This design was run with a modified .lib file in place of the original IHP SG13G2 PDK's. Gate delays, capacitances and power were changed (see the excerpt below), so these are not the results of the original IHP SG13G2. The PDK's .lef, .gds and wire RC files are unchanged.

<file path="src/rtl/prefix_subtractor_pipe_pkg.sv">
// Shared types and constants for the pipelined prefix-tree subtractor.
package prefix_sub_pkg;

  localparam int STAGES = 3;

  typedef logic [STAGES-1:0] stage_valid_t;

  typedef struct packed {
    logic p;
    logic g;
  } pg_t;

  function automatic int levels(input int width);
    return $clog2(width);
  endfunction

endpackage

</file>
<file path="src/rtl/prefix_subtractor_pipe_if.sv">
// Operand/result stream interface for prefix_subtractor_pipe.
// Defining PREFIX_SUB_FLAGS_EN adds the zero/negative/overflow result flags.
interface prefix_subtractor_pipe_if #(
  parameter int WIDTH = 16
);

  logic             in_valid;
  logic             in_ready;
  logic [WIDTH-1:0] minuend;
  logic [WIDTH-1:0] subtrahend;
  logic             bin;
  logic             out_valid;
  logic             out_ready;
  logic [WIDTH-1:0] diff;
  logic             bout;

`ifdef PREFIX_SUB_FLAGS_EN
  logic             zero;
  logic             negative;
  logic             overflow;

  modport master (
    output in_valid, minuend, subtrahend, bin, out_ready,
    input  in_ready, out_valid, diff, bout, zero, negative, overflow
  );

  modport slave (
    input  in_valid, minuend, subtrahend, bin, out_ready,
    output in_ready, out_valid, diff, bout, zero, negative, overflow
  );
`else
  modport master (
    output in_valid, minuend, subtrahend, bin, out_ready,
    input  in_ready, out_valid, diff, bout
  );

  modport slave (
    input  in_valid, minuend, subtrahend, bin, out_ready,
    output in_ready, out_valid, diff, bout
  );
`endif

endinterface

</file>
<file path="src/rtl/prefix_subtractor_pipe_pg_combine.sv">
// One prefix-tree node: merges a high (p,g) span with the adjacent lower span.
module pg_combine
  import prefix_sub_pkg::*;
(
  input  pg_t hi,
  input  pg_t lo,
  output pg_t o
);

  assign o.p = hi.p & lo.p;
  assign o.g = hi.g | (hi.p & lo.g);

endmodule

</file>
<file path="src/rtl/prefix_subtractor_pipe.sv">
// Pipelined prefix-tree subtractor (A - B - bin) with an elastic 3-stage valid/ready pipeline.
// Define PREFIX_SUB_FLAGS_EN to add registered zero/negative/overflow outputs.
module prefix_subtractor_pipe
  import prefix_sub_pkg::*;
#(
  parameter int WIDTH = 16
) (
  input logic                     clk,
  input logic                     rst_n,
  prefix_subtractor_pipe_if.slave bus
);

  localparam int L  = levels(WIDTH);
  localparam int LH = L / 2;
  localparam int LU = L - LH;

  typedef struct packed {
    logic [WIDTH-1:0] a;
    logic [WIDTH-1:0] nb;
    logic [WIDTH-1:0] p;
    logic [WIDTH-1:0] g;
    logic             c0;
  } stage_data_t;

  stage_valid_t     vld;
  stage_valid_t     rdy;
  stage_data_t      s0_d, s0_q, s1_d, s1_q;
  logic [WIDTH-1:0] lo_p, lo_g, hi_p, hi_g;
  logic [WIDTH:0]   carry;
  logic [WIDTH-1:0] diff_d, diff_q;
  logic             bout_d, bout_q;
`ifdef PREFIX_SUB_FLAGS_EN
  logic             zero_d, neg_d, ovf_d;
  logic             zero_q, neg_q, ovf_q;
`endif

  // A stage may load when it is empty or its contents move on this cycle.
  assign rdy[2] = ~vld[2] | bus.out_ready;
  assign rdy[1] = ~vld[1] | rdy[2];
  assign rdy[0] = ~vld[0] | rdy[1];

  // Subtraction is A + ~B + ~bin, so the prefix network sees ~B and carry-in ~bin.
  always_comb begin
    s0_d    = '0;
    s0_d.a  = bus.minuend;
    s0_d.nb = ~bus.subtrahend;
    s0_d.p  = bus.minuend | ~bus.subtrahend;
    s0_d.g  = bus.minuend & ~bus.subtrahend;
    s0_d.c0 = ~bus.bin;
  end

  for (genvar l = 0; l < LH; l++) begin : g_lo
    localparam int SPAN = 1 << l;
    for (genvar i = 0; i < WIDTH; i++) begin : g_node
      pg_t hi_in;
      pg_t res;
      if (l == 0) begin : g_src
        assign hi_in = '{p: s0_q.p[i], g: s0_q.g[i]};
      end else begin : g_src
        assign hi_in = g_lo[l-1].g_node[i].res;
      end
      if (i < SPAN) begin : g_op
        assign res = hi_in;
      end else begin : g_op
        pg_t lo_in;
        if (l == 0) begin : g_lsrc
          assign lo_in = '{p: s0_q.p[i-SPAN], g: s0_q.g[i-SPAN]};
        end else begin : g_lsrc
          assign lo_in = g_lo[l-1].g_node[i-SPAN].res;
        end
        pg_combine u_pg (.hi(hi_in), .lo(lo_in), .o(res));
      end
    end
  end

  for (genvar i = 0; i < WIDTH; i++) begin : g_lo_out
    assign lo_p[i] = g_lo[LH-1].g_node[i].res.p;
    assign lo_g[i] = g_lo[LH-1].g_node[i].res.g;
  end

  assign s1_d = '{a: s0_q.a, nb: s0_q.nb, p: lo_p, g: lo_g, c0: s0_q.c0};

  for (genvar j = 0; j < LU; j++) begin : g_hi
    localparam int SPAN = 1 << (LH + j);
    for (genvar i = 0; i < WIDTH; i++) begin : g_node
      pg_t hi_in;
      pg_t res;
      if (j == 0) begin : g_src
        assign hi_in = '{p: s1_q.p[i], g: s1_q.g[i]};
      end else begin : g_src
        assign hi_in = g_hi[j-1].g_node[i].res;
      end
      if (i < SPAN) begin : g_op
        assign res = hi_in;
      end else begin : g_op
        pg_t lo_in;
        if (j == 0) begin : g_lsrc
          assign lo_in = '{p: s1_q.p[i-SPAN], g: s1_q.g[i-SPAN]};
        end else begin : g_lsrc
          assign lo_in = g_hi[j-1].g_node[i-SPAN].res;
        end
        pg_combine u_pg (.hi(hi_in), .lo(lo_in), .o(res));
      end
    end
  end

  for (genvar i = 0; i < WIDTH; i++) begin : g_hi_out
    assign hi_p[i] = g_hi[LU-1].g_node[i].res.p;
    assign hi_g[i] = g_hi[LU-1].g_node[i].res.g;
  end

  // Group (P,G) over bits [i:0] folds in the carry-in to give the carry into bit i+1.
  always_comb begin
    carry  = {hi_g | (hi_p & {WIDTH{s1_q.c0}}), s1_q.c0};
    diff_d = s1_q.a ^ s1_q.nb ^ carry[WIDTH-1:0];
    bout_d = ~carry[WIDTH];
`ifdef PREFIX_SUB_FLAGS_EN
    zero_d = (diff_d == '0);
    neg_d  = diff_d[WIDTH-1];
    ovf_d  = (s1_q.a[WIDTH-1] == s1_q.nb[WIDTH-1]) && (diff_d[WIDTH-1] != s1_q.a[WIDTH-1]);
`endif
  end

  always_ff @(posedge clk) begin
    if (!rst_n) begin
      vld    <= '0;
      s0_q   <= '0;
      s1_q   <= '0;
      diff_q <= '0;
      bout_q <= 1'b0;
`ifdef PREFIX_SUB_FLAGS_EN
      zero_q <= 1'b0;
      neg_q  <= 1'b0;
      ovf_q  <= 1'b0;
`endif
    end else begin
      if (rdy[0]) vld[0] <= bus.in_valid;
      if (rdy[1]) vld[1] <= vld[0];
      if (rdy[2]) vld[2] <= vld[1];
      // Data only moves with a real beat so undriven operands never propagate.
      if (rdy[0] && bus.in_valid) s0_q <= s0_d;
      if (rdy[1] && vld[0])       s1_q <= s1_d;
      if (rdy[2] && vld[1]) begin
        diff_q <= diff_d;
        bout_q <= bout_d;
`ifdef PREFIX_SUB_FLAGS_EN
        zero_q <= zero_d;
        neg_q  <= neg_d;
        ovf_q  <= ovf_d;
`endif
      end
    end
  end

  assign bus.in_ready  = rdy[0];
  assign bus.out_valid = vld[2];
  assign bus.diff      = diff_q;
  assign bus.bout      = bout_q;
`ifdef PREFIX_SUB_FLAGS_EN
  assign bus.zero      = zero_q;
  assign bus.negative  = neg_q;
  assign bus.overflow  = ovf_q;
`endif

endmodule

</file>
<file path="src/flat_wrapper.sv">
// flat-port wrapper written by rule: the top's interface ports become plain ports
module prefix_subtractor_pipe_flat import prefix_sub_pkg::*;
#(
  parameter int WIDTH = 16
)
  (clk, rst_n, bus_in_valid, bus_minuend, bus_subtrahend, bus_bin, bus_out_ready, bus_in_ready, bus_out_valid, bus_diff, bus_bout);
  prefix_subtractor_pipe_if #(.WIDTH(WIDTH)) bus_i ();
  input logic clk;
  input logic rst_n;
  input wire logic [$bits(bus_i.in_valid)-1:0] bus_in_valid;
  input wire logic [$bits(bus_i.minuend)-1:0] bus_minuend;
  input wire logic [$bits(bus_i.subtrahend)-1:0] bus_subtrahend;
  input wire logic [$bits(bus_i.bin)-1:0] bus_bin;
  input wire logic [$bits(bus_i.out_ready)-1:0] bus_out_ready;
  output wire logic [$bits(bus_i.in_ready)-1:0] bus_in_ready;
  output wire logic [$bits(bus_i.out_valid)-1:0] bus_out_valid;
  output wire logic [$bits(bus_i.diff)-1:0] bus_diff;
  output wire logic [$bits(bus_i.bout)-1:0] bus_bout;
  assign bus_i.in_valid = bus_in_valid;
  assign bus_i.minuend = bus_minuend;
  assign bus_i.subtrahend = bus_subtrahend;
  assign bus_i.bin = bus_bin;
  assign bus_i.out_ready = bus_out_ready;
  assign bus_in_ready = bus_i.in_ready;
  assign bus_out_valid = bus_i.out_valid;
  assign bus_diff = bus_i.diff;
  assign bus_bout = bus_i.bout;
  prefix_subtractor_pipe #(.WIDTH(WIDTH)) u_core (.clk(clk), .rst_n(rst_n), .bus(bus_i));
endmodule
</file>
<file path="config.mk">
export PLATFORM = ihp-sg13g2
export DESIGN_NAME = prefix_subtractor_pipe_flat
export DESIGN_NICKNAME = d
export VERILOG_FILES = /design/src/rtl/prefix_subtractor_pipe_pkg.sv /design/src/rtl/prefix_subtractor_pipe_if.sv /design/src/rtl/prefix_subtractor_pipe_pg_combine.sv /design/src/rtl/prefix_subtractor_pipe.sv /design/src/flat_wrapper.sv
export SDC_FILE = /design/constraint.sdc
export NUM_CORES = 1
export LEC_CHECK = 0
export BUFFER_PORTS_ARGS = -buffer_cell sg13g2_buf_2
export CELL_PAD_IN_SITES_DETAIL_PLACEMENT = 1
export CELL_PAD_IN_SITES_GLOBAL_PLACEMENT = 1
export CORE_MARGIN = 18
export CORE_UTILIZATION = 52
export DETAILED_ROUTE_END_ITERATION = 6
export GPL_TIMING_DRIVEN = 0
export LIB_FILES = /design/modified/sg13g2_stdcell_typ_1p20V_25C.lib
export PLACE_DENSITY_LB_ADDON = 0.08
export SYNTH_ARGS = -nofsm -noshare
export SYNTH_HDL_FRONTEND = slang
export SYNTH_HIERARCHICAL = 1
export SYNTH_SLANG_ARGS = --single-unit
</file>
<file path="constraint.sdc">
create_clock -name clk -period 1.5 [get_ports clk]
set_clock_uncertainty 0.15 [all_clocks]
set_input_delay 0.225 -clock clk [delete_from_list [all_inputs] [get_ports clk]]
set_output_delay 0.225 -clock clk [all_outputs]
set_load 0.02 [all_outputs]
</file>
<file path="ihp-sg13g2_excerpts/config.mk">
# From ihp-sg13g2/config.mk (excerpt)
# The design's config.mk overrides what is set with ?=.
export DONT_USE_CELLS += \
sg13g2_lgcp_1 \
sg13g2_sighold \
sg13g2_slgcp_1 \
sg13g2_dfrbp_2
export IO_PLACER_V ?= Metal2
export IO_PLACER_H ?= Metal3
export CORE_MARGIN ?= 17.5
export PLACE_DENSITY ?= 0.65
export MIN_ROUTING_LAYER    ?= Metal2
export MAX_ROUTING_LAYER    ?= Metal5
</file>
<file path="ihp-sg13g2_excerpts/tech.lef">
# From ihp-sg13g2/lef/sg13g2_tech.lef (excerpt)
LAYER Metal2
  TYPE ROUTING ;
  DIRECTION VERTICAL ;
  PITCH 0.48 ;
  WIDTH 0.20 ;
END Metal2
LAYER Metal3
  TYPE ROUTING ;
  DIRECTION HORIZONTAL ;
  PITCH 0.42 ;
  WIDTH 0.20 ;
END Metal3
LAYER Metal4
  TYPE ROUTING ;
  DIRECTION VERTICAL ;
  PITCH 0.48 ;
  WIDTH 0.20 ;
END Metal4
LAYER Metal5
  TYPE ROUTING ;
  DIRECTION HORIZONTAL ;
  PITCH 0.42 ;
  WIDTH 0.20 ;
END Metal5
# From ihp-sg13g2/lef/sg13g2_stdcell.lef (excerpt)
SITE CoreSite
  CLASS CORE ;
  SIZE 0.48 BY 3.78 ;
END CoreSite
</file>
<file path="ihp-sg13g2_excerpts/setRC.tcl">
# From ihp-sg13g2/setRC.tcl (excerpt)
# Resistance in kohm and capacitance in pF, per um of wire. Final timing uses extracted values instead.
set_layer_rc -layer Metal2 -resistance 2.53519E-03 -capacitance 1.69121E-04
set_layer_rc -layer Metal3 -resistance 1.54329E-03 -capacitance 1.82832E-04
set_layer_rc -layer Metal4 -resistance 6.31424E-04 -capacitance 1.66454E-04
set_layer_rc -layer Metal5 -resistance 6.84051E-04 -capacitance 8.57431E-05
set_wire_rc -signal -resistance 2.07259E-03 -capacitance 1.73072E-04
set_wire_rc -clock -resistance 2.48603E-03 -capacitance 1.44812E-04
</file>
<file path="ihp-sg13g2_excerpts/modified/cells.lib">
/* modified .lib (not the original values) */
/* Excerpt of the modified library that the flow read. Cells: for some kinds of gate, the type with
   the most instances after synthesis (run 1). It also covers part of the worst setup path after
   synthesis (run 1). Delay tables are given for some arcs of that path, cut to the rows and columns
   near its slews and loads. Where several tables fit an arc's edges, the slowest sets its delay;
   tables that set no delay on this path are left out. Further tables are examples, with their first
   few index points only. Everything else is left out. */
/* /design/modified/sg13g2_stdcell_typ_1p20V_25C.lib (modified) */
library (sg13g2_stdcell_typ_1p20V_25C) {
  delay_model : table_lookup;
  capacitive_load_unit (1,pf);
  leakage_power_unit : "1pW";
  time_unit : "1ns";
  voltage_unit : "1V";
  input_threshold_pct_fall : 50;
  input_threshold_pct_rise : 50;
  nom_voltage : 1.2;
  output_threshold_pct_fall : 50;
  output_threshold_pct_rise : 50;
  slew_lower_threshold_pct_fall : 20;
  slew_lower_threshold_pct_rise : 20;
  slew_upper_threshold_pct_fall : 80;
  slew_upper_threshold_pct_rise : 80;
  power_lut_template (POWER_7x7ds1) {
    variable_1 : input_transition_time;
    variable_2 : total_output_net_capacitance;
  }
  lu_table_template (TIMING_DELAY_7x7ds1) {
    variable_1 : input_net_transition;
    variable_2 : total_output_net_capacitance;
  }
  power_lut_template (passive_POWER_7x1ds1) {
    variable_1 : input_transition_time;
  }
  cell (sg13g2_a21oi_1) {
    area : 9.072;
    cell_leakage_power : 175.15;
    pin (Y) {
      direction : "output";
      function : "!((A1*A2)+B1)";
      timing () {
        related_pin : "A1";
        timing_sense : negative_unate;
        timing_type : combinational;
        cell_rise (TIMING_DELAY_7x7ds1) {
          index_1 ("0.0186, 0.0966");
          index_2 ("0.001, 0.0234");
          values ( \
            "0.045972, 0.175129", \
            "0.0711948, 0.206939" \
          );
        }
      }
      internal_power () {
        related_pin : "B1";
        rise_power (POWER_7x7ds1) {
          index_1 ("0.0186, 0.0966, 0.174");
          index_2 ("0.001, 0.0234, 0.039");
          values ( \
            "0.00260164, 0.00312072, 0.00307284", \
            "0.00253268, 0.00283201, 0.00288773", \
            "0.00271133, 0.0027432, 0.00281223" \
          );
        }
      }
    }
    pin (A1) {
      direction : "input";
      capacitance : 0.00271253;
      rise_capacitance : 0.00268733;
      fall_capacitance : 0.00273773;
    }
    pin (A2) {
      direction : "input";
      capacitance : 0.00274454;
      rise_capacitance : 0.00278624;
      fall_capacitance : 0.00270284;
    }
    pin (B1) {
      direction : "input";
      capacitance : 0.00259046;
      rise_capacitance : 0.00265392;
      fall_capacitance : 0.00252701;
    }
  }
  cell (sg13g2_and2_1) {
    area : 9.072;
    cell_leakage_power : 181.645;
    pin (X) {
      direction : "output";
      function : "(A*B)";
      timing () {
        related_pin : "A";
        timing_sense : positive_unate;
        timing_type : combinational;
        cell_rise (TIMING_DELAY_7x7ds1) {
          index_1 ("0.0186, 0.0966");
          index_2 ("0.001, 0.0234, 0.039");
          values ( \
            "0.0550269, 0.112118, 0.148392", \
            "0.0817444, 0.139643, 0.175854" \
          );
        }
      }
    }
    pin (A) {
      direction : "input";
      capacitance : 0.00236458;
      rise_capacitance : 0.00236626;
      fall_capacitance : 0.00236289;
    }
    pin (B) {
      direction : "input";
      capacitance : 0.00235859;
      rise_capacitance : 0.00240823;
      fall_capacitance : 0.00230895;
    }
  }
  cell (sg13g2_buf_1) {
    area : 7.2576;
    cell_leakage_power : 163.269;
    pin (X) {
      direction : "output";
      function : "A";
    }
    pin (A) {
      direction : "input";
      capacitance : 0.00224076;
      rise_capacitance : 0.0022698;
      fall_capacitance : 0.00221171;
    }
  }
  cell (sg13g2_buf_2) {
    area : 9.072;
    pin (X) {
      direction : "output";
      function : "A";
      timing () {
        related_pin : "A";
        timing_sense : positive_unate;
        timing_type : combinational;
        cell_rise (TIMING_DELAY_7x7ds1) {
          index_1 ("0.0186, 0.0966");
          index_2 ("0.001, 0.0468");
          values ( \
            "0.044294, 0.0996996", \
            "0.0738716, 0.130131" \
          );
        }
      }
    }
    pin (A) {
      direction : "input";
      capacitance : 0.00259307;
      rise_capacitance : 0.00263637;
      fall_capacitance : 0.00254976;
    }
  }
  cell (sg13g2_dfrbpq_1) {
    area : 48.9888;
    cell_leakage_power : 678.986;
    pin (Q) {
      direction : "output";
      function : "IQ";
      timing () {
        related_pin : "CLK";
        timing_sense : non_unate;
        timing_type : rising_edge;
        cell_rise (TIMING_DELAY_7x7ds1) {
          index_1 ("0.0186, 0.0966, 0.174");
          index_2 ("0.001, 0.0234, 0.039");
          values ( \
            "0.0937872, 0.132934, 0.158923", \
            "0.11633, 0.155821, 0.18188", \
            "0.131731, 0.17115, 0.197203" \
          );
        }
      }
    }
    pin (CLK) {
      direction : "input";
      capacitance : 0.00243732;
      rise_capacitance : 0.00261303;
      fall_capacitance : 0.00223232;
      internal_power () {
        rise_power (passive_POWER_7x1ds1) {
          index_1 ("0.0186, 0.0966");
          values ( \
            "0.0125934, 0.012153" \
          );
        }
      }
    }
    pin (D) {
      direction : "input";
      capacitance : 0.00124927;
      rise_capacitance : 0.00124039;
      fall_capacitance : 0.00125815;
    }
    pin (RESET_B) {
      direction : "input";
      capacitance : 0.00447626;
      rise_capacitance : 0.004485;
      fall_capacitance : 0.00446897;
    }
    ff (IQ,IQN) {
      clear : "RESET_B'";
      clocked_on : "CLK";
      next_state : "D";
    }
  }
  cell (sg13g2_inv_1) {
    area : 5.4432;
    cell_leakage_power : 91.9847;
    pin (Y) {
      direction : "output";
      function : "!(A)";
      timing () {
        related_pin : "A";
        timing_sense : negative_unate;
        timing_type : combinational;
        cell_rise (TIMING_DELAY_7x7ds1) {
          index_1 ("0.0186, 0.0966, 0.174");
          index_2 ("0.001, 0.0234, 0.039");
          values ( \
            "0.0158348, 0.0653706, 0.0986655", \
            "0.0306717, 0.0980818, 0.132703", \
            "0.0380837, 0.123993, 0.162652" \
          );
        }
      }
    }
    pin (A) {
      direction : "input";
      capacitance : 0.00275275;
      rise_capacitance : 0.00280243;
      fall_capacitance : 0.00270308;
    }
  }
  cell (sg13g2_nand3_1) {
    area : 9.072;
    cell_leakage_power : 123.802;
    pin (Y) {
      direction : "output";
      function : "!(A*B*C)";
      timing () {
        related_pin : "C";
        timing_sense : negative_unate;
        timing_type : combinational;
        cell_fall (TIMING_DELAY_7x7ds1) {
          index_1 ("0.0186, 0.0966");
          index_2 ("0.001, 0.0234");
          values ( \
            "0.0354337, 0.119358", \
            "0.0513936, 0.138733" \
          );
        }
      }
      internal_power () {
        related_pin : "C";
        rise_power (POWER_7x7ds1) {
          index_1 ("0.0186, 0.0966, 0.174");
          index_2 ("0.001, 0.0234, 0.039");
          values ( \
            "0.00281733, 0.00283161, 0.00278415", \
            "0.002563, 0.00270379, 0.00269685", \
            "0.00263474, 0.00263623, 0.00267431" \
          );
        }
      }
    }
    pin (A) {
      direction : "input";
      capacitance : 0.0025342;
      rise_capacitance : 0.00256585;
      fall_capacitance : 0.00250254;
    }
    pin (B) {
      direction : "input";
      capacitance : 0.00264835;
      rise_capacitance : 0.00274112;
      fall_capacitance : 0.00255558;
    }
    pin (C) {
      direction : "input";
      capacitance : 0.00262167;
      rise_capacitance : 0.00272822;
      fall_capacitance : 0.00251512;
    }
  }
  cell (sg13g2_nor2b_1) {
    area : 9.072;
    cell_leakage_power : 302.199;
    pin (Y) {
      direction : "output";
      function : "!(A+!B_N)";
      timing () {
        related_pin : "A";
        timing_sense : negative_unate;
        timing_type : combinational;
        cell_rise (TIMING_DELAY_7x7ds1) {
          index_1 ("0.0186, 0.0966, 0.174");
          index_2 ("0.001, 0.0234, 0.039");
          values ( \
            "0.028964, 0.137832, 0.21177", \
            "0.0477684, 0.166755, 0.240787", \
            "0.0579054, 0.194178, 0.269377" \
          );
        }
      }
    }
    pin (A) {
      direction : "input";
      capacitance : 0.00216338;
      rise_capacitance : 0.00221806;
      fall_capacitance : 0.00210869;
    }
    pin (B_N) {
      direction : "input";
      capacitance : 0.00167679;
      rise_capacitance : 0.00169914;
      fall_capacitance : 0.00165445;
    }
  }
  cell (sg13g2_o21ai_1) {
    area : 9.072;
    cell_leakage_power : 227.952;
    pin (Y) {
      direction : "output";
      function : "!((A1+A2)*B1)";
      timing () {
        related_pin : "A2";
        timing_sense : negative_unate;
        timing_type : combinational;
        cell_rise (TIMING_DELAY_7x7ds1) {
          index_1 ("0.0186, 0.0966, 0.174");
          index_2 ("0.001, 0.0234, 0.039");
          values ( \
            "0.0643322, 0.238, 0.35611", \
            "0.0966871, 0.277191, 0.395688", \
            "0.119396, 0.315475, 0.434453" \
          );
        }
      }
      timing () {
        related_pin : "B1";
        timing_sense : negative_unate;
        timing_type : combinational;
        when : "(!A1 * A2)";
        cell_rise (TIMING_DELAY_7x7ds1) {
          index_1 ("0.0186, 0.0966, 0.174");
          index_2 ("0.001, 0.0234, 0.039");
          values ( \
            "0.0288324, 0.114249, 0.171766", \
            "0.0549912, 0.161982, 0.220749", \
            "0.0687635, 0.201795, 0.265376" \
          );
        }
      }
    }
    pin (A1) {
      direction : "input";
      capacitance : 0.00370871;
      rise_capacitance : 0.0038106;
      fall_capacitance : 0.00360681;
    }
    pin (A2) {
      direction : "input";
      capacitance : 0.00367466;
      rise_capacitance : 0.00388029;
      fall_capacitance : 0.00346903;
    }
    pin (B1) {
      direction : "input";
      capacitance : 0.00353059;
      rise_capacitance : 0.00362958;
      fall_capacitance : 0.0034316;
    }
  }
  cell (sg13g2_or2_1) {
    area : 9.072;
    cell_leakage_power : 276.897;
    pin (X) {
      direction : "output";
      function : "(A+B)";
      timing () {
        related_pin : "A";
        timing_sense : positive_unate;
        timing_type : combinational;
        cell_rise (TIMING_DELAY_7x7ds1) {
          index_1 ("0.0186, 0.0966");
          index_2 ("0.001, 0.0234");
          values ( \
            "0.0496027, 0.10766", \
            "0.0823068, 0.140825" \
          );
        }
      }
    }
    pin (A) {
      direction : "input";
      capacitance : 0.00202437;
      rise_capacitance : 0.00201663;
      fall_capacitance : 0.00203212;
    }
    pin (B) {
      direction : "input";
      capacitance : 0.00188364;
      rise_capacitance : 0.00192615;
      fall_capacitance : 0.00184112;
    }
  }
  cell (sg13g2_tiehi) {
    area : 7.2576;
    cell_leakage_power : 106.842;
    pin (L_HI) {
      direction : "output";
      function : "1";
    }
  }
  cell (sg13g2_xnor2_1) {
    area : 14.5152;
    cell_leakage_power : 350.581;
    pin (Y) {
      direction : "output";
      function : "!(A^B)";
      timing () {
        related_pin : "A";
        timing_sense : non_unate;
        timing_type : combinational;
        cell_rise (TIMING_DELAY_7x7ds1) {
          index_1 ("0.0186, 0.0966, 0.174");
          index_2 ("0.001, 0.0234");
          values ( \
            "0.0326377, 0.111849", \
            "0.0491627, 0.13115", \
            "0.0594283, 0.14782" \
          );
        }
      }
    }
    pin (A) {
      direction : "input";
      capacitance : 0.00416012;
      rise_capacitance : 0.00418469;
      fall_capacitance : 0.00413556;
    }
    pin (B) {
      direction : "input";
      capacitance : 0.00376535;
      rise_capacitance : 0.00378111;
      fall_capacitance : 0.00374959;
    }
  }
}
</file>
Results with the modified .lib:
Yosys cells after proc, flatten, opt, wreduce, memory -nomap -nowiden
Cells that the tools add are included.

word-level totals
  flip-flop bits (word level) = 150
  bits in latches = 0
  RAM bits = 0
  ROM bits = 0
  bits of input ports = 37
  output and inout bits = 19
  word-level logic and storage cells = 180
  memories = 0

operators by class
  add/subtract/negate cells = 0
  multiply operators = 0
  divide/modulo/power cells = 0
  order comparisons = 0
  equal/unequal tests = 0
  shift operators = 0
  multiplexer cells = 0
  bitwise logic cells = 162
  reduce and logical (&&, ||, !) cells = 3

operators with widths
  operator           number
  1-bit AND          98
  1-bit bitwise OR   52
  16-bit AND         2
  16-bit bitwise OR  2
  16-bit XOR         2
  16-bit inverter    1
  1-bit inverter     5
  1-bit logical AND  3

Logic depth before layout (Yosys ltp)
Gate-level depths: netlist (run 1).

  word-level depth = 6
  gate-level depth with buffers = 8
  gate-level depth less buffers = 5

Modules after synthesis
Netlist (run 1), hierarchy kept.

by module, submodules not included
  module                  instances  cells an instance  area an instance (um^2)  seq. area each (um^2)
  prefix_subtractor_pipe  1          721                12524.8                  7348.3
  pg_combine              49         2                  21.8                     0.0

Worst setup path before layout (run 1)
Ideal clock, no wire load.

  path type = input -> register
  start point = input bus_out_ready
  end point = register u_core.s0_q, in the netlist u_core/g_lo[0].g_node[13].hi_in[1]
  setup time = 0.077 ns
  arrival = 0.731 ns
  required time = 1.273 ns
  path slack = 0.542 ns
  cell stages on the path = 8
  path buffers = 4
  path through = nand3b_1 -> buf_2 -> o21ai_1 -> buf_2 -> buf_8 -> buf_8 -> nand3_1 -> o21ai_1

on the way
  word-level cells in the longest chain between the ends = 4

RTL lines
  what                    RTL line                       source
  start: declaration      flat_wrapper.sv:14             input wire logic [$bits(bus_i.out_ready)-1:0] bus_out_ready;
  1-bit bitwise OR        prefix_subtractor_pipe.sv:38   assign rdy[2] = ~vld[2] | bus.out_ready;
  1-bit bitwise OR        prefix_subtractor_pipe.sv:39   assign rdy[1] = ~vld[1] | rdy[2];
  1-bit bitwise OR        prefix_subtractor_pipe.sv:40   assign rdy[0] = ~vld[0] | rdy[1];
  1-bit logical AND       prefix_subtractor_pipe.sv:141  if (rdy[0] && bus.in_valid) s0_q <= s0_d;
  end signal: assignment  prefix_subtractor_pipe.sv:127  s0_q <= '0;
  end signal: assignment  prefix_subtractor_pipe.sv:141
  end: declaration        prefix_subtractor_pipe.sv:27   stage_data_t s0_d, s0_q, s1_d, s1_q;

No other way between the ends.
A chain may end at the register's enable or synchronous reset.

Final worst setup path (run 1)
  start point = register u_core.vld[1]
  end point = output bus_in_ready

on the way
  word-level cells in the longest chain between the ends = 3

RTL lines
  what                      RTL line                       source
  start: declaration        prefix_subtractor_pipe.sv:25   stage_valid_t vld;
  start signal: assignment  prefix_subtractor_pipe.sv:138  if (rdy[1]) vld[1] <= vld[0];
  1-bit inverter            prefix_subtractor_pipe.sv:39
  1-bit bitwise OR          prefix_subtractor_pipe.sv:39
  1-bit bitwise OR          prefix_subtractor_pipe.sv:40
  end: declaration          flat_wrapper.sv:15             output wire logic [$bits(bus_i.in_ready)-1:0] bus_in_ready;

No other way between the ends.

Use of the excerpt's cells after synthesis (run 1)
instances and area
  cell                          number  area (um^2)
  dfrbpq_1                      150     7348.3
  nand3_1                       129     1170.3
  a21oi_1                       116     1052.4
  o21ai_1                       82      743.9
  and2_1                        49      444.5
  buf_1                         43      312.1
  xnor2_1                       32      464.5
  inv_1                         21      114.3
  buf_2                         12      108.9
  nor2b_1                       2       18.1
  or2_1                         1       9.1
  tiehi                         1       7.3
  types not in the excerpt (6)  181     1798.1
  total                         819     13591.7

Worst setup path after synthesis (run 1), arc by arc
Ideal clock, no wire load.

launch
  path type = input -> register
  input arrival = 0.2250 ns

arcs
  cell      timing arc  edge in and out  input transition (ns)  fanout  output load (pF)  cell delay (ns)
  nand3b_1  A_N -> Y    fall -> fall     0.0000                 1       0.0026            0.0485
  buf_2     A -> X      fall -> fall     0.0322                 6       0.0152            0.0683
  o21ai_1   A2 -> Y     fall -> rise     0.0289                 1       0.0026            0.0814
  buf_2     A -> X      rise -> rise     0.0710                 4       0.0165            0.0831
  buf_8     A -> X      rise -> rise     0.0370                 10      0.0862            0.0776
  buf_8     A -> X      rise -> rise     0.0444                 10      0.0359            0.0649
  nand3_1   C -> Y      rise -> fall     0.0255                 1       0.0034            0.0460
  o21ai_1   B1 -> Y     fall -> rise     0.0384                 1       0.0012            0.0365

at the end point
  arrival = 0.7312 ns
  required time = 1.2727 ns
  path slack = 0.5415 ns

Results with the modified .lib:
==> results of run 1 <==
critical path: stages (launching register included):
cell	delay, ns
dfrbpq_1	0.12
nand3b_1	0.05
buf_2	0.10
buf_2	0.07
buf_1	0.10
nor2_1	0.15
inv_1	0.05
buf_2	0.08
placed cells by master, fill, tap and decap left out, types with 2 or more instances in the layout:
master,count
a21o_1,49
a21oi_1,116
and2_1,49
buf_1,101
buf_16,16
buf_2,78
buf_8,44
dfrbpq_1,150
dlygate4sd3_1,47
inv_1,21
nand2_1,101
nand2b_1,18
nand3_1,129
nor2b_1,2
o21ai_1,82
tiehi,150
xnor2_1,32
metal layers:
metal   vias to the layer above  GRT usage [%]  wire length, um
Metal3                      383           20.2            16800
Metal2                     3821           37.3            22200
Metal1                     3510              -                -
Metal5                        -         0.0179               17
Metal4                        4           1.49             2970
flip-flops by register name, indices dropped and copies added (netlist names):
register and flops:
u_core/g_hi.g_node.g_op.lo_in 8, u_core/bus.bout 1, u_core/bus.diff 16, u_core/vld 3, u_core/g_lo.g_node.hi_in 30, u_core/g_lo.g_node.g_op.lo_in 2, u_core/s0_q 33, u_core/g_hi.g_node.hi_in 24
u_core/s1_q 32, u_core/carry 1
area by class of cell:
cell class | instances | area [sq um] | area share, %
clock buffers | 59 | 1590 | 8.87
tie cells | 150 | 1090 | 6.06
plain buffers | 66 | 680 | 3.78
multi-input cells | 581 | 5440 | 30.3
flip-flops and latches | 150 | 7350 | 40.9
repair buffers | 162 | 1710 | 9.52
inverters | 21 | 114 | 0.636
power by group through the flow:
stage / combinational (uW) / clock (uW) / sequential, uW
floorplan: 343 / 0 / 6480
global placement: 520 / 0 / 6500
detailed placement: 568 / 0 / 6500
CTS: 632 / 4510 / 6470
global route: 761 / 4790 / 6480
finish: 710 / 4600 / 6470
through the flow:
stage	util, %	TNS [ns]	instance area (sq um)
2_1_floorplan	-	0	14700
3_3_place_gp	59.2	0	15200
3_5_place_dp	60.9	-1.25	15600
4_1_cts	69.4	0	17800
5_1_grt	70.2	-0.00463	18000
6_report	70.2	0	18000
repair_timing:
action	in CTS	in global routing
endpoints found under the hold margin	50	12
endpoints found under the setup margin	0	43
setup buffers	0	0
hold buffers	35	12
resized for setup	0	4
path summary, 6_finish.rpt:
| path | start | endpoint | slack, ns | cells past startpoint |
|---|---|---|---|---|
| worst max-delay path | u_core/vld[1]$_SDFFE_PN0P_ | bus_in_ready | 0.11 | 7 |
| worst min-delay path | u_core/s0_q[46]$_SDFFE_PN0P_ | u_core/s0_q[46]$_SDFFE_PN0P_ | 0.04 | 2 |
| worst max register to register | u_core/vld[1]$_SDFFE_PN0P_ | u_core/g_lo[0].g_node[2].hi_in[0]$_SDFFE_PN0P_ | 0.18 | 10 |
| worst min register to register | u_core/s0_q[46]$_SDFFE_PN0P_ | u_core/s0_q[46]$_SDFFE_PN0P_ | 0.04 | 2 |
cells by family (layout without fill, tap and decap cells):
| kind of cell | count (synthesis) | after routing | synth area share [%] |
|---|---|---|---|
| AOI/OAI and AO/OA | 247 | 247 | 17.8 |
| xor gates and xnor gates | 32 | 32 | 3.42 |
| DFF | 150 | 150 | 54.1 |
| other | 1 | 150 | 0.0534 |
| buffers and inverters | 87 | 308 | 5.85 |
| and+or+nand+nor | 302 | 302 | 18.8 |
==> impl_metrics.csv, run 1 <==
group,metric,value,unit
clocking,htreeDepth,5,
synth,syn_inst,819,
timing,worstMarginPinSlew,0.227,ns
clocking,cts_tree,"done",
timing,setup_viol,0,
die,dieArea,0.0391,sq mm
synth,post-synth-top-count-cell,"dfrbpq_1",
worst_hold_path,hold_class,"reg2reg",
clocking,clockBufferDepth,3,
place,dpl.cell_count,1083,
power,power,11800,uW
synth,seq_area_frac_synth,54.1,%
timing,holdWs,0.0403,ns
global_route,grt-ovfl-total,0,
power,p_per_area,655,mW/mm^2
clocking,clk_latency,0.29,ns
finish,area_growth,32.3,%
synth,yosysTopAreaCell,"dfrbpq_1",
place,routabilityCongestion,0.596,
place,pre_cts_slack,-0.0630,ns
timing,period_share,92.5,%
finish,fillers,1598,
setup_path,crit_path_start_kind,"register",
routing,drc,0,
routing,wl,42000,um
routing,vias_per_cell,6.49,
routing,firstDrtPassIters,5,
global_route,grt_max_degree,17,
setup_path,worstSetupPathType,"reg2out",
die,start_util,53.1,%
routing,wire_per_inst,35.3,um
global_route,grt_antenna_before_repair,0,
power,leakage,0.771,uW
timing,drv_fanout,1,
setup_path,cp_data_arrival_time,1.01,ns
synth,synth_area_leaders,"dfrbpq_1 54%, nand3_1 8.6%, a21oi_1 7.7%",
clocking,numCtsBuffers,49,
power,comb_power_share,6.0,%
synth,synth_common_cells,"150 x dfrbpq_1, 129 x nand3_1, 116 x a21oi_1",
setup_path,path_max_fanout,8,
timing,setup_slack,0.113,ns
global_route,grt_pass1_vias,7801,
run_status,status,"complete, but fails checks",
setup_path,cp.required,1.12,ns
routing,drtIter0Drc,721,
clocking,numClockSinks,150,
synth,synthFlopType,"dfrbpq_1",
routing,via_count,7718,
flow_run,maxCapViolations,0,
synth,synth_top_area_share,54.1,%
die,die_h,198,um
synth,yosys_warnings,53,
timing,min_period,1.39,ns
die,rows,42,
synth,netlist_area,0.0136,sq mm
timing,slew_violations,0,
timing,finalHoldViolCount,0,
die,die_w,198,um
power,p_sw,1970,uW
power,p_int,9800,uW
synth,synth.avg_cell_area,16.6,sq um
die,nWellTaps,0,
timing,slew_headroom,90.9,%
setup_path,crit_path_end_kind,"primary output",
routing,antenna_left,0,
timing,timing.fmax,721,MHz
finish,final_layout_size_suffix_gt1_share,11.7,%
finish,n_antenna_cell,0,
power,ir_drop,10500,uV
place,port_buffers,54,
global_route,track_usage,14.2,%
power,clkPwrFrac,39.0,%
run_status,violations,"fanout limit",
global_route,grt_pass1_wl,61100,um
finish,nets,1218,
place,dp_hpwl,27300,um
finish,fin_cells,1189,
synth,ys_seq_elements,150,
power,p_sw_share,16.7,%
clocking,path_clk_slew,0.02,ns
clocking,cts_root_buffer,"buf_8",
power,seqPwrFrac,54.9,%
die,core,0.0256,sq mm
die,ios,56,
synth,post_synth_num_cell_types,18,
No activity file was read; power rests on OpenSTA's default activity.
==> run 2, diff against run 1 <==
Settings changed: PLACE_DENSITY_LB_ADDON 0.08 to 0.15.
Results with the modified .lib:
==> impl_metrics.csv, run 2 (synthesis results as in run 1) <==
group,metric,value,unit
run_status,status,"complete, but fails checks",
run_status,violations,"fanout limit",
finish,final_cell_mix,"150 x dfrbpq_1, 150 x tiehi, 129 x nand3_1",
die,ios,56,
power,ir_drop,16600,uV
clocking,cts_root_buffer,"buf_8",
die,core,0.0256,sq mm
place,routabilityCongestion,0.582,
die,die_w,198,um
power,p_per_area,660,mW/mm^2
finish,fin_cells,1178,
flow_run,maxCapViolations,0,
global_route,grt_max_degree,17,
timing,min_period,1.39,ns
routing,antenna_left,0,
timing,period_share,92.3,%
place,dpl.cell_count,1083,
routing,drtIter0Drc,668,
finish,fillers,1615,
timing,holdWs,0.0236,ns
clocking,clk_latency,0.28,ns
finish,largest_reg_flops,33,
setup_path,cp_data_arrival_time,1.42,ns
finish,area_growth,30.9,%
power,leakage,0.782,uW
timing,finalHoldViolCount,0,
global_route,grt_antenna_before_repair,0,
clocking,cts_tree,"done",
setup_path,worstSetupPathType,"reg2reg",
setup_path,crit_path_start_kind,"register",
die,rows,42,
clocking,numClockSinks,150,
routing,wire_per_inst,36.8,um
routing,drc,0,
routing,firstDrtPassIters,5,
finish,multi_input_area,0.00544,sq mm
routing,via_count,7823,
setup_path,crit_path_end_kind,"register",
routing,vias_per_cell,6.64,
finish,final_area,0.0178,sq mm
place,port_buffers,54,
die,nWellTaps,0,
global_route,grt_pass1_wl,64300,um
routing,wl,43300,um
die,dieArea,0.0391,sq mm
place,placed_cell_area,0.0156,sq mm
finish,n_antenna_cell,0,
timing,slew_headroom,91.0,%
finish,seqCellArea,0.00735,sq mm
clocking,numCtsBuffers,49,
global_route,grt-ovfl-total,0,
clocking,htreeDepth,5,
timing,timing.fmax,722,MHz
timing,worstMarginPinSlew,0.225,ns
global_route,track_usage,15.0,%
die,start_util,53.1,%
setup_path,cp.required,1.54,ns
finish,nets,1207,
place,dp_hpwl,27000,um
clocking,path_clk_slew,0.02,ns
timing,rsz0062_at_grt,"no",
timing,setup_viol,0,
global_route,grt_pass1_vias,8079,
timing,drv_fanout,1,
worst_hold_path,hold_class,"in2reg",
timing,slew_violations,0,
finish,final_layout_size_suffix_gt1_share,11.6,%
clocking,clockBufferDepth,3,
setup_path,path_max_fanout,8,
die,die_h,198,um
finish,top_register,"u_core/s0_q",
==> run 2: cell count changes in the layout (fill, tap and decap cells not counted), sizes merged <==
cell,delta
dlygate4sd3,-11
==> run 2: routing by layer <==
metal | track usage, % | routed length, um | vias up
Metal2 | 38.9 | 22300 | 3849
Metal4 | 2.72 | 4050 | 8
Metal1 | - | - | 3503
Metal5 | 0 | 29 | -
Metal3 | 20.7 | 17000 | 463
==> run 2: timing repair <==
item,4_1_cts,5_1_grt
gates resized for setup,0,1
hold endpoints to repair,48,0
hold buffers,36,0
setup endpoints to repair,0,44
setup buffers,0,0
==> run 2: through the flow <==
stage / setup TNS, ns / total power, uW / utilization (%) / setup slack [ns]
detailed placement: -3.63 / 7070 / 60.9 / -0.113
finish: 0 / 11700 / 69.5 / 0.115
CTS: 0 / 11600 / 69.5 / 0.00886
global route: 0 / 12000 / 69.5 / 0.0180
global placement: 0 / 7010 / 59.2 / 0.364
floorplan: 0 / 6830 / - / 0.542
==> run 2: final cells by class <==
cell class,instances,area share (%)
sequential,150,41.3
multi-input combinational,581,30.6
clock buffer,59,8.96
timing repair buffer,151,8.56
tie,150,6.12
buffer,66,3.82
inverter,21,0.643
==> run 2: worst paths after layout <==
check	startpoint	end	slack, ns	cells past startpoint
worst max register to register	u_core/vld[1]$_SDFFE_PN0P_	u_core/g_lo[0].g_node[14].hi_in[0]$_SDFFE_PN0P_	0.11	10
worst min register to register	u_core/bus.bout$_SDFFE_PN0P_	u_core/bus.bout$_SDFFE_PN0P_	0.04	2
worst min-delay path	bus_subtrahend[12]	u_core/s0_q[45]$_SDFFE_PN0P_	0.02	4
worst max-delay path	u_core/vld[1]$_SDFFE_PN0P_	u_core/g_lo[0].g_node[14].hi_in[0]$_SDFFE_PN0P_	0.11	10
==> run 2: power by group <==
part	switching [uW]	internal, uW	total (uW)
combinational	419	276	695
clock	1460	3120	4580
sequential	80.0	6390	6470
total	1960	9780	11700
==> run 2: critical path: stages (launching register included) <==
cell,delay (ns)
dfrbpq_1,0.11
nand3b_1,0.05
buf_2,0.09
o21ai_1,0.12
buf_2,0.11
buf_8,0.07
buf_2,0.16
buf_8,0.10
buf_1,0.14
nand3_1,0.10
o21ai_1,0.08
